--- src/rtl/qeciphy_sat_counter.sv ---
// Saturating up-counter; clear wins over a same-cycle increment.
module qeciphy_sat_counter #(
  parameter int unsigned W = 8
) (
  input  logic         ACLK,
  input  logic         ARSTn,
  input  logic         inc,
  input  logic         clr,
  output logic [W-1:0] cnt
);

  always_ff @(posedge ACLK or negedge ARSTn) begin
    if (!ARSTn) begin
      cnt <= '0;
    end else if (clr) begin
      cnt <= '0;
    end else if (inc && (cnt != {W{1'b1}})) begin
      cnt <= cnt + W'(1);
    end
  end

endmodule

--- config.mk ---
export PLATFORM = asap7
export DESIGN_NAME = qeciphy_sat_counter
export DESIGN_NICKNAME = d
export VERILOG_FILES = /design/src/rtl/qeciphy_sat_counter.sv
export SDC_FILE = /design/constraint.sdc
export NUM_CORES = 1
export LEC_CHECK = 0
export ABC_AREA = 1
export BUFFER_PORTS_ARGS = -buffer_cell BUFx2_ASAP7_75t_R
export CAP_MARGIN = 20
export CORE_AREA = 1 1 6.9 7.1
export CORNER = BC
export DETAILED_ROUTE_END_ITERATION = 8
export DIE_AREA = 0 0 7.9 8.1
export PLACE_DENSITY_LB_ADDON = 0.15
export SETUP_SLACK_MARGIN = 15.0
export SKIP_LAST_GASP = 1
export SYNTH_ARGS = -nofsm -noshare
export SYNTH_HDL_FRONTEND = slang
export SYNTH_SLANG_ARGS = --single-unit
--- constraint.sdc ---
# times in ps, capacitances in fF
create_clock -name ACLK -period 278 [get_ports ACLK]
set_clock_uncertainty 10 [all_clocks]
set_input_delay 13.9 -clock ACLK [delete_from_list [all_inputs] [get_ports ACLK]]
set_output_delay 13.9 -clock ACLK [all_outputs]
set_load 2 [all_outputs]
Yosys cells after proc, flatten, opt, wreduce, memory -nomap -nowiden
Cells that the tools add are included.
{ "op_classes": {"addsub": 1, "eq_ne": 1, "n_mux": 2, "reduce_logical": 2} }
{ "op_table": {"columns": ["operator", "n"], "rows": [
  ["$mux 8", 2],
  ["$add 8x1->8 const B", 1],
  ["$ne 8x8->1 const B", 1],
  ["$reduce_bool 2->1", 1],
  ["$logic_and 1x1->1", 1]
]} }
{ "word_totals": {"register_bits": 8, "input_bits": 4, "output_inout_bits": 8} }

Longest topological paths before layout
Gate-level depths: netlist of run 1.
{ "logic_depth": {"ltp_word": 4, "depth_mapped": 6, "depth_no_buf": 6} }

Worst setup path before layout of run 1
No wires, ideal clock.
{ "synth_timing": {"path_kind": "register to register", "from": "register cnt[4]", "to": "register cnt[2]", "arrival_time_ps": 145.3, "path_slack_ps": 107.6, "stages_incl_launch_ff": 7, "n_path_buf": 0, "synth_period_minus_slack_ps": 170.4, "cell_sequence": "DFFASRHQNx1 -> NOR2x2 -> NAND2x1 -> OAI21x1 -> NAND2x2 -> NAND2x1 -> NAND2x1"} }
{ "synth_between": {"elab_chain_cells": 3} }
{ "synth_lines": {"columns": ["element", "line_no", "rtl"], "rows": [
  ["start, declared", "9", "output logic [W-1:0] cnt"],
  ["start signal, assigned", "18", "cnt <= cnt + W'(1);"],
  ["$ne 8x8->1", "17", "end else if (inc && (cnt != {W{1'b1}})) begin"],
  ["$logic_and 1x1->1", "17", null],
  ["$reduce_bool 2->1 (no source line)", null, null]
]} }
Every way passes these cells.
A chain may end at the register's enable or synchronous reset.

Final worst setup path of run 1
{ "layout_timing": {"from": "register cnt[4]", "to": "register cnt[4]"} }
{ "layout_between": {"elab_chain_cells": 3, "word_cells_on_any_way": 6, "classes_between": "add/sub: 1; eq/ne: 1; mux: 2; reduce/logical: 2"} }
{ "layout_lines": {"columns": ["element", "line_no"], "rows": [
  ["$add 8x1->8 / $ne 8x8->1 (equally long branches)", "18, 17"],
  ["$mux 8 / $logic_and 1x1->1 (equally long branches)", "17"],
  ["$mux 8 / $reduce_bool 2->1 (equally long branches)", null]
]} }
Several ways; a longest one is shown, not always the timed one. The select of a mux whose other input is x is not followed.

==> impl_metrics.tcl, run 1 <==
set metrics [dict create \
    outcome "finished clean" \
    ir_drop_mv 2.82 \
    cts.sinks 8 \
    dr.pass1.iters 3 \
    die_h_microns 8.10 \
    critPathTopFamily "simple AND/OR/NAND/NOR gates" \
    fmax_mhz 5570 \
    yosys.area_share.simple_pct 36.8 \
    arrival_ps 184 \
    area_delta_synth_final_pct 35.6 \
    start_kind "flip-flop" \
    fp.dieW_microns 7.90 \
    drtAntennaViolNets 0 \
    worst_pin_slew_ps 62.8 \
    syn-cell-area_sq_um 8.35 \
    cp-end-kind "flip-flop" \
    worst_path_most_repeated_cell "NAND2x1" \
    largest_reg_flops 8 \
    dp.cells 126 \
    p_switching_mw 0.0302 \
    slew_headroom_pct 80.4 \
    synth_comb_area_leader "simple AND/OR/NAND/NOR gates" \
    grt_max_degree 10 \
    hold_path.class "in2async" \
    place_ws_ps 99.0 \
    io_buffers 11 \
    rrSetupSlack_ps 99 \
    r2r-start "cnt[4]$_DFFE_PN0P_" \
    ff_latch_area_sq_um 3.03 \
    multi_input_area_sq_um 4.74 \
    synthCells 64 \
    start_util_pct 24.1 \
    period_share_pct 64.5 \
    combPwrFrac_pct 25.0 \
    synth.area.top_cells "DFFASRHQNx1 36%, NAND2x1 12%, OAI21x1 8.4%" \
    synthAdderAreaFrac_pct 0 \
    htreeDepth 1 \
    layout_setup_ws_ps 98.6 \
    viasPerCell 4.42 \
    fin_cells 134 \
    drc 0 \
    slowest_stage "DFFASRHQNx1" \
    rr_endpoint "cnt[4]$_DFFE_PN0P_" \
    cts_root_buf "BUFx2" \
    synth_cell_type_count 18 \
    numCtsBuffers 3 \
    path_cells "NOR2x2 > NAND2x1 > OAI21x1 > NAND2x2 > NAND2x1 > NAND2x1" \
    cts_tree "done" \
    routed_wl_microns 154 \
    async_flop_share_pct 100 \
    ys_seq_area_share_pct 36.3 \
    cp_max_fo 6 \
    switching_share_pct 37.4 \
    place_hpwl_microns 128 \
    clock_path_buffers 2 \
    vias 592 \
    gr-total-overflow 0 \
    synth_top_area_cell "DFFASRHQNx1" \
    critPathKind "reg2reg" \
    syn_avg_cell_area_sq_um 0.131 \
    rows 22 \
    layout-drive-gt1-share_pct 32.2 \
    die_area_sq_um 64.0 \
    seqPwrFrac_pct 38.5 \
    wl_per_cell_microns 1.15 \
    cellLeakagePower_nw 4.83 \
    synth_seq_cells 8 \
    clkPwrFrac_pct 36.5 \
    postCtsSetupRepairBufs 0 \
    finalSetupTns_ps 0 \
    drv_slew 0 \
    clk_latency_ps 28 \
    ios 12 \
    rsz0062_at_grt "false" \
    top_register "cnt" \
    cts.reportedPaths.clkPinSlew_ps 12 \
    synthXorXnorAreaFrac_pct 2.09 \
    internal_power_mw 0.0507 \
    track_usage_pct 3.46 \
    max_stage_delay_ps 57 \
    core_sq_um 34.6 \
    gp_congestion 0.475 \
    diodes 0 \
    grt_pass1_wl_microns 263 \
    first_iter_violations 7 \
    p_per_area_nw_per_um2 7140 \
    ys_warn_count 1 \
    synth-compound-area-share_pct 17.8 \
    maxCapViolations 0 \
    synthFlopType "DFFASRHQNx1" \
    synth.top_cell.area_share_pct 36.3 \
    worst_ep_required_time_ps 283 \
    hold_violations 0 \
    largestRegisters "cnt (8)" \
    synth_commonest_cells "11 x INVx1, 11 x NAND2x1, 8 x DFFASRHQNx1, 7 x NOR2x1, 6 x OAI21x1" \
    reg2reg_depth 6 \
    fill_cells 189 \
    layout.nets 96 \
    grt_pass1_vias 575 \
    setup_viol 0 \
    min_period_ps 179 \
    critPathBufInv 0 \
]
[kinds of logic after synthesis]
kind of cell / after synthesis
buffers and inverters: 12
other: 1
AND/OR/NAND/NOR: 30
XOR/XNOR: 1
flip-flops: 8
AO/OA/AOI/OAI: 12
[worst reg2reg max path: cells and delay by family (launching register included)]
kind	cells	stage delay, ps
compound gates	1	26
simple gates	5	73
flops	1	57
[through the flow]
step / power (mW) / cell area [sq um] / hold WS, ps / utilization, %
floorplan: 0.0450 / 8.66 / -13.0 / -
global placement: 0.0508 / 10.7 / 8.77 / 31.0
detailed placement: 0.0508 / 10.7 / 8.78 / 31.0
CTS: 0.0826 / 11.3 / 7.00 / 32.7
global route: 0.0853 / 11.3 / 7.87 / 32.7
finish: 0.0809 / 11.3 / 6.98 / 32.7
[worst max-delay path by stage]
stage,start,endpoint,depth (start not counted)
after floorplan,cnt[4]$_DFFE_PN0P_,cnt[2]$_DFFE_PN0P_,6
after global placement,cnt[4]$_DFFE_PN0P_,cnt[4]$_DFFE_PN0P_,6
after detailed placement,cnt[4]$_DFFE_PN0P_,cnt[4]$_DFFE_PN0P_,6
after CTS,cnt[4]$_DFFE_PN0P_,cnt[4]$_DFFE_PN0P_,6
after global routing,cnt[4]$_DFFE_PN0P_,cnt[4]$_DFFE_PN0P_,6
final,cnt[4]$_DFFE_PN0P_,cnt[4]$_DFFE_PN0P_,6
[cell type report]
cell class	instances	area share, %
multi-input combinational	43	41.8
sequential	8	26.8
tap	44	11.3
timing repair buffer	16	10.3
inverter	12	4.76
tie	8	3.09
clock buffer	3	1.93
[routing by layer]
| metal | vias up | wire, microns | GRT usage [%] | part of all wire [%] |
|---|---|---|---|---|
| M7 | - | 0 | 0 | 0 |
| M1 | 241 | - | - | - |
| M3 | 32 | 66 | 5.55 | 43 |
| M4 | 10 | 11 | 0.875 | 7.1 |
| M6 | 0 | 0 | 0 | 0 |
| M2 | 309 | 65 | 8.41 | 42 |
| M5 | 0 | 11 | 2.50 | 7.1 |
[layout by cell type (no fill, tap or decap), drive strengths merged]
| cell | n |
|---|---|
| XOR2 | 1 |
| AOI21 | 3 |
| AND4 | 1 |
| NOR2 | 10 |
| AND2 | 1 |
| INV | 12 |
| TIEHI | 8 |
| OAI21 | 6 |
| NAND3 | 2 |
| OA21 | 2 |
| BUF | 19 |
| OR3 | 1 |
| NAND2 | 13 |
| AND3 | 2 |
| AO31 | 1 |
| DFFASRHQN | 8 |
[timing repair]
| item | CTS | global route |
|---|---|---|
| resized for setup | 0 | 0 |
| setup endpoints to repair | 0 | 0 |
| hold buffers | 5 | 0 |
| endpoints found under the hold margin | 10 | 0 |
[power by group through the flow]
| stage | combinational, mW | sequential (mW) | clock (mW) |
|---|---|---|---|
| floorplan | 0.0134 | 0.0316 | 0 |
| global placement | 0.0191 | 0.0318 | 0 |
| detailed placement | 0.0190 | 0.0318 | 0 |
| CTS | 0.0206 | 0.0312 | 0.0309 |
| global route | 0.0216 | 0.0313 | 0.0324 |
| finish | 0.0202 | 0.0311 | 0.0296 |
No activity file was read; power rests on OpenSTA's default activity.
==> run 2: changes to the inputs <==
Clock period 278 ps to 182 ps, I/O delays scaled along.
==> run 2 against run 1 <==
Count of clock-buffer cells in the layout did not move. Register-to-register slack got worse by 79 ps. Worst hold slack got worse by 4.9 ps. Die area did not move. Sequential share of layout area fell by 1.7 points. Largest cell class unchanged.
==> impl_metrics.tcl, run 2 (synthesis results as in run 1) <==
set metrics [dict create \
    reg2reg_depth 6 \
    drc 0 \
    routed_wl_microns 167 \
    rows 22 \
    start_kind "flip-flop" \
    final_area_sq_um 12.1 \
    arrival_ps 167 \
    hold_path.class "in2reg" \
    numCtsBuffers 3 \
    clock_path_buffers 2 \
    layout-drive-gt1-share_pct 37.8 \
    whs_ps 2.11 \
    layout.nets 104 \
    min_path_cells 4 \
    ios 12 \
    track_usage_pct 3.53 \
    gp_congestion 0.469 \
    drtAntennaViolNets 0 \
    vias 633 \
    grt_pass1_wl_microns 267 \
    dr.pass1.iters 4 \
    cts.sinks 8 \
    fmax_mhz 6170 \
    place_hpwl_microns 136 \
    wirelength_m2_microns 63 \
    fp.dieW_microns 7.90 \
    first_iter_violations 6 \
    cts_tree "done" \
    setup_viol 0 \
    hold_violations 0 \
    slew_headroom_pct 86.6 \
    outcome "finished clean" \
    p_per_area_nw_per_um2 10600 \
    top_register "cnt" \
    htreeDepth 1 \
    worst_ep_required_time_ps 187 \
    worst_pin_slew_ps 43.0 \
    maxCapViolations 0 \
    die_h_microns 8.10 \
    grt_pass1_vias 623 \
    min_period_ps 162 \
    critPathKind "reg2reg" \
    rsz0062_at_grt "false" \
    m4_length_microns 14 \
    start_util_pct 24.1 \
    final_common_cell "BUFx2" \
    cts.reportedPaths.clkPinSlew_ps 12 \
    period_share_pct 89.0 \
    cellLeakagePower_nw 5.75 \
    wl_m3_microns 83 \
    wl_per_cell_microns 1.18 \
    drv_slew 0 \
    die_area_sq_um 64.0 \
    largestRegisters "cnt (8)" \
    placed_area_sq_um 11.1 \
    io_buffers 11 \
    layout_common_cells "19 x BUFx2, 11 x INVx1, 11 x NAND2x1" \
    cts_root_buf "BUFx2" \
    ir_drop_mv 5.69 \
    largest_reg_flops 8 \
    cp_max_fo 4 \
    clk_latency_ps 28 \
    area_delta_synth_final_pct 44.7 \
    core_sq_um 34.6 \
    grt_max_degree 10 \
    viasPerCell 4.46 \
    ctsResizeCount 0 \
    cp-end-kind "flip-flop" \
    finalSetupTns_ps 0 \
    gr-total-overflow 0 \
    diodes 0 \
]
[run 2: cell count changes in the layout (fill, tap and decap cells not counted)]
cell,previous run,this run
BUFx3,0,7
BUFx6f,0,1
[run 2: area by class of cell]
| type | instances | area, sq um |
|---|---|---|
| Tap cell | 44 | 1.28 |
| Multi-Input combinational cell | 43 | 4.74 |
| Fill cell | 194 | 22.6 |
| Inverter | 12 | 0.539 |
| Tie cell | 8 | 0.350 |
| Clock buffer | 3 | 0.219 |
| Sequential cell | 8 | 3.03 |
| Timing Repair Buffer | 24 | 1.92 |
[run 2: critical path, cell delays in order, from the launching register on]
cell and delay (ps):
DFFASRHQNx1 51, NOR2x2 18, NAND2x2 9, OAI21x1 23
BUFx6f 19, NAND3x1 7, NAND2x1 10
[run 2: final timing paths]
kind	start	endpoint	slack (ps)
worst max register to register	cnt[0]$_DFFE_PN0P_	cnt[4]$_DFFE_PN0P_	20
worst max-delay path	cnt[0]$_DFFE_PN0P_	cnt[4]$_DFFE_PN0P_	20
min in group asynchronous	ARSTn	cnt[2]$_DFFE_PN0P_	3
worst min-delay path	inc	cnt[7]$_DFFE_PN0P_	2
worst min register to register	cnt[7]$_DFFE_PN0P_	cnt[7]$_DFFE_PN0P_	34
max in group asynchronous	ARSTn	cnt[7]$_DFFE_PN0P_	148
[run 2: through the flow]
| step | instances | total power, mW | utilization, % | worst slack, ps |
|---|---|---|---|---|
| 3_5_place_dp | 130 | 0.0794 | 32.0 | 12.1 |
| 3_3_place_gp | 130 | 0.0794 | 32.0 | 13.1 |
| 6_report | 142 | 0.128 | 34.9 | 20.1 |
| 4_1_cts | 140 | 0.130 | 34.4 | 18.5 |
| 5_1_grt | 142 | 0.134 | 34.9 | 15.2 |
| 2_1_floorplan | 71 | 0.0687 | - | 13.2 |
[run 2: what timing repair did]
item	CTS	global route
hold endpoints to repair	11	0
setup buffers	2	2
hold buffers	5	0
pin swaps	1	1
setup endpoints to repair	2	3
[run 2: per-layer routing]
layer / part of all wire [%] / up-vias / global-route usage (%)
M7: 0 / - / 0
M6: 0 / 0 / 0
M5: 3.0 / 0 / 1.12
M4: 8.4 / 8 / 2.22
M3: 50 / 28 / 6.97
M2: 38 / 340 / 7.04
M1: - / 257 / -
[run 2: where the power goes]
part	internal, mW	leakage (nW)	switching [mW]	total, mW
clock network	0.0221	0.130	0.0240	0.0462
logic	0.0148	4.79	0.0207	0.0355
registers	0.0434	0.824	0.00344	0.0468
==> run 3: changes to the inputs <==
Clock period 182 ps to 144 ps, I/O delays scaled along.
==> run 3 against run 2 <==
The flow now finishes with violations (negative hold slack, negative setup slack). Sequential share of layout area is 4.1 points lower. Die area did not move. Global-route usage increased by 0.46 points. Register-to-register slack got worse by 35 ps. Worst hold slack got worse by 2.2 ps. Worst setup slack lost 35 ps. Sequential cell count did not move.
==> impl_metrics.tcl, run 3 (synthesis results as in run 1) <==
set metrics [dict create \
    outcome "finished, violations left" \
    violations "negative hold slack, negative setup slack" \
    clk_latency_ps 28 \
    hold_violations 1 \
    rsz0062_at_grt "true" \
    p_per_area_nw_per_um2 12400 \
    vias 704 \
    largest_reg_flops 8 \
    cts_tree "done" \
    maxCapViolations 0 \
    gp_congestion 0.479 \
    top_register "cnt" \
    m4_usage_pct 1.55 \
    gr-total-overflow 0 \
    layout.nets 124 \
    dr.pass1.iters 2 \
    cp_max_fo 5 \
    max_stage_delay_ps 51 \
    core_sq_um 34.6 \
    place_hpwl_microns 143 \
    period_share_pct 110 \
    ios 12 \
    top_usage_layer "M2" \
    cts_root_buf "BUFx2" \
    cellLeakagePower_nw 9.01 \
    htreeDepth 1 \
    fmax_mhz 6290 \
    m2_usage_pct 8.51 \
    hold_path.class "in2async" \
    final_common_cell "BUFx3" \
    worst_pin_slew_ps 44.0 \
    start_kind "flip-flop" \
    slowest_stage "DFFASRHQNx1" \
    wl_per_cell_microns 1.15 \
    whs_ps -0.0658 \
    layout-drive-gt1-share_pct 55.9 \
    rrSetupSlack_ps -15 \
    start_util_pct 24.1 \
    numCtsBuffers 3 \
    fill_cells 207 \
    path_cells "NOR2x2 > NAND2x2 > OAI21x1 > BUFx3 > NAND3x1 > NAND2x1" \
    fp.dieW_microns 7.90 \
    critPathBufInv 1 \
    die_h_microns 8.10 \
    finalSetupTns_ps -89.3 \
    critPathTopFamily "flip-flops" \
    critPathKind "reg2reg" \
    drc 0 \
    layout_common_cells "30 x BUFx3, 12 x BUFx2, 10 x NAND2x1" \
    rows 22 \
    min_period_ps 159 \
    worst_ep_required_time_ps 149 \
    drv_slew 0 \
    diodes 0 \
    setup_viol 11 \
    fin_util_pct 41.6 \
    grt_pass1_vias 736 \
    cp-end-kind "flip-flop" \
    grt_pass1_wl_microns 316 \
    reg2reg_depth 6 \
    largestRegisters "cnt (8)" \
    grt_max_degree 10 \
    grt_util_m3_pct 8.00 \
    viasPerCell 4.35 \
    worst-path-stages 6 \
    cts.sinks 8 \
    clock_path_buffers 2 \
    ir_drop_mv 5.14 \
    first_iter_violations 1 \
    layout_setup_ws_ps -15.1 \
    cts.reportedPaths.clkPinSlew_ps 13 \
    io_buffers 11 \
    die_area_sq_um 64.0 \
    arrival_ps 164 \
    area_delta_synth_final_pct 72.6 \
    routed_wl_microns 186 \
    slew_headroom_pct 86.3 \
    track_usage_pct 3.99 \
    drtAntennaViolNets 0 \
]
run 3: cell types whose count changed in the layout (fill, tap and decap cells not counted), moves of 4 or more:
cell,before,now
INVx2,1,8
BUFx3,7,30
INVx1,11,3
BUFx2,19,12
BUFx6f,1,5
run 3: power by group:
| part | leakage [nW] | total (mW) | internal [mW] | switching (mW) |
|---|---|---|---|---|
| Sequential | 0.824 | 0.0585 | 0.0548 | 0.00370 |
| Combinational | 8.05 | 0.0618 | 0.0312 | 0.0306 |
| Clock | 0.130 | 0.0591 | 0.0280 | 0.0311 |
run 3: worst register-to-register path, stage delays in order, from the launching register on:
cell	delay (ps)
DFFASRHQNx1	51
NOR2x2	14
NAND2x2	9
OAI21x1	24
BUFx3	22
NAND3x1	8
NAND2x1	9
run 3: timing repair:
action / 4_1_cts / 5_1_grt
setup endpoints to repair: 16 / 16
resized for setup: 23 / 1
pin swaps: 9 / 5
endpoints found under the hold margin: 11 / 0
hold buffers: 5 / 0
setup buffers: 13 / 1
run 3: metrics by stage:
| stage | std cells | setup WS (ps) | instance area, sq um | hold slack [ps] | power (mW) |
|---|---|---|---|---|---|
| global placement | 140 | -16.6 | 12.0 | 1.93 | 0.107 |
| floorplan | 71 | -24.3 | 8.66 | -19.7 | 0.0869 |
| finish | 162 | -15.1 | 14.4 | -0.0658 | 0.179 |
| global route | 162 | -19.9 | 14.4 | 0.947 | 0.187 |
| detailed placement | 140 | -17.6 | 12.0 | 1.98 | 0.106 |
| CTS | 161 | -14.7 | 14.3 | 0.180 | 0.181 |
run 3: area by class of cell:
cell class,instances,area (sq um),area share [%]
inverters,12,0.671,4.65
flip-flops and latches,8,3.03,21.0
well taps,44,1.28,8.90
clock buffers,3,0.219,1.52
repair buffers,44,4.01,27.8
tie cells,8,0.350,2.43
multi-input cells,43,4.86,33.7
run 3: final timing paths:
check                                   start            endpoint
setup reg to reg           cnt[3]$_DFFE_PN0P_  cnt[2]$_DFFE_PN0P_
hold reg to reg            cnt[7]$_DFFE_PN0P_  cnt[7]$_DFFE_PN0P_
hold / removal                          ARSTn  cnt[4]$_DFFE_PN0P_
max in group asynchronous               ARSTn  cnt[6]$_DFFE_PN0P_
min in group ACLK                         inc  cnt[3]$_DFFE_PN0P_
setup / recovery           cnt[3]$_DFFE_PN0P_  cnt[2]$_DFFE_PN0P_
run 3: routing by layer:
metal	wire, microns	part of all wire [%]
M2	73	39
M3	97	52
M4	10	5.4
M5	4	2.2
M6	0	0
M7	0	0
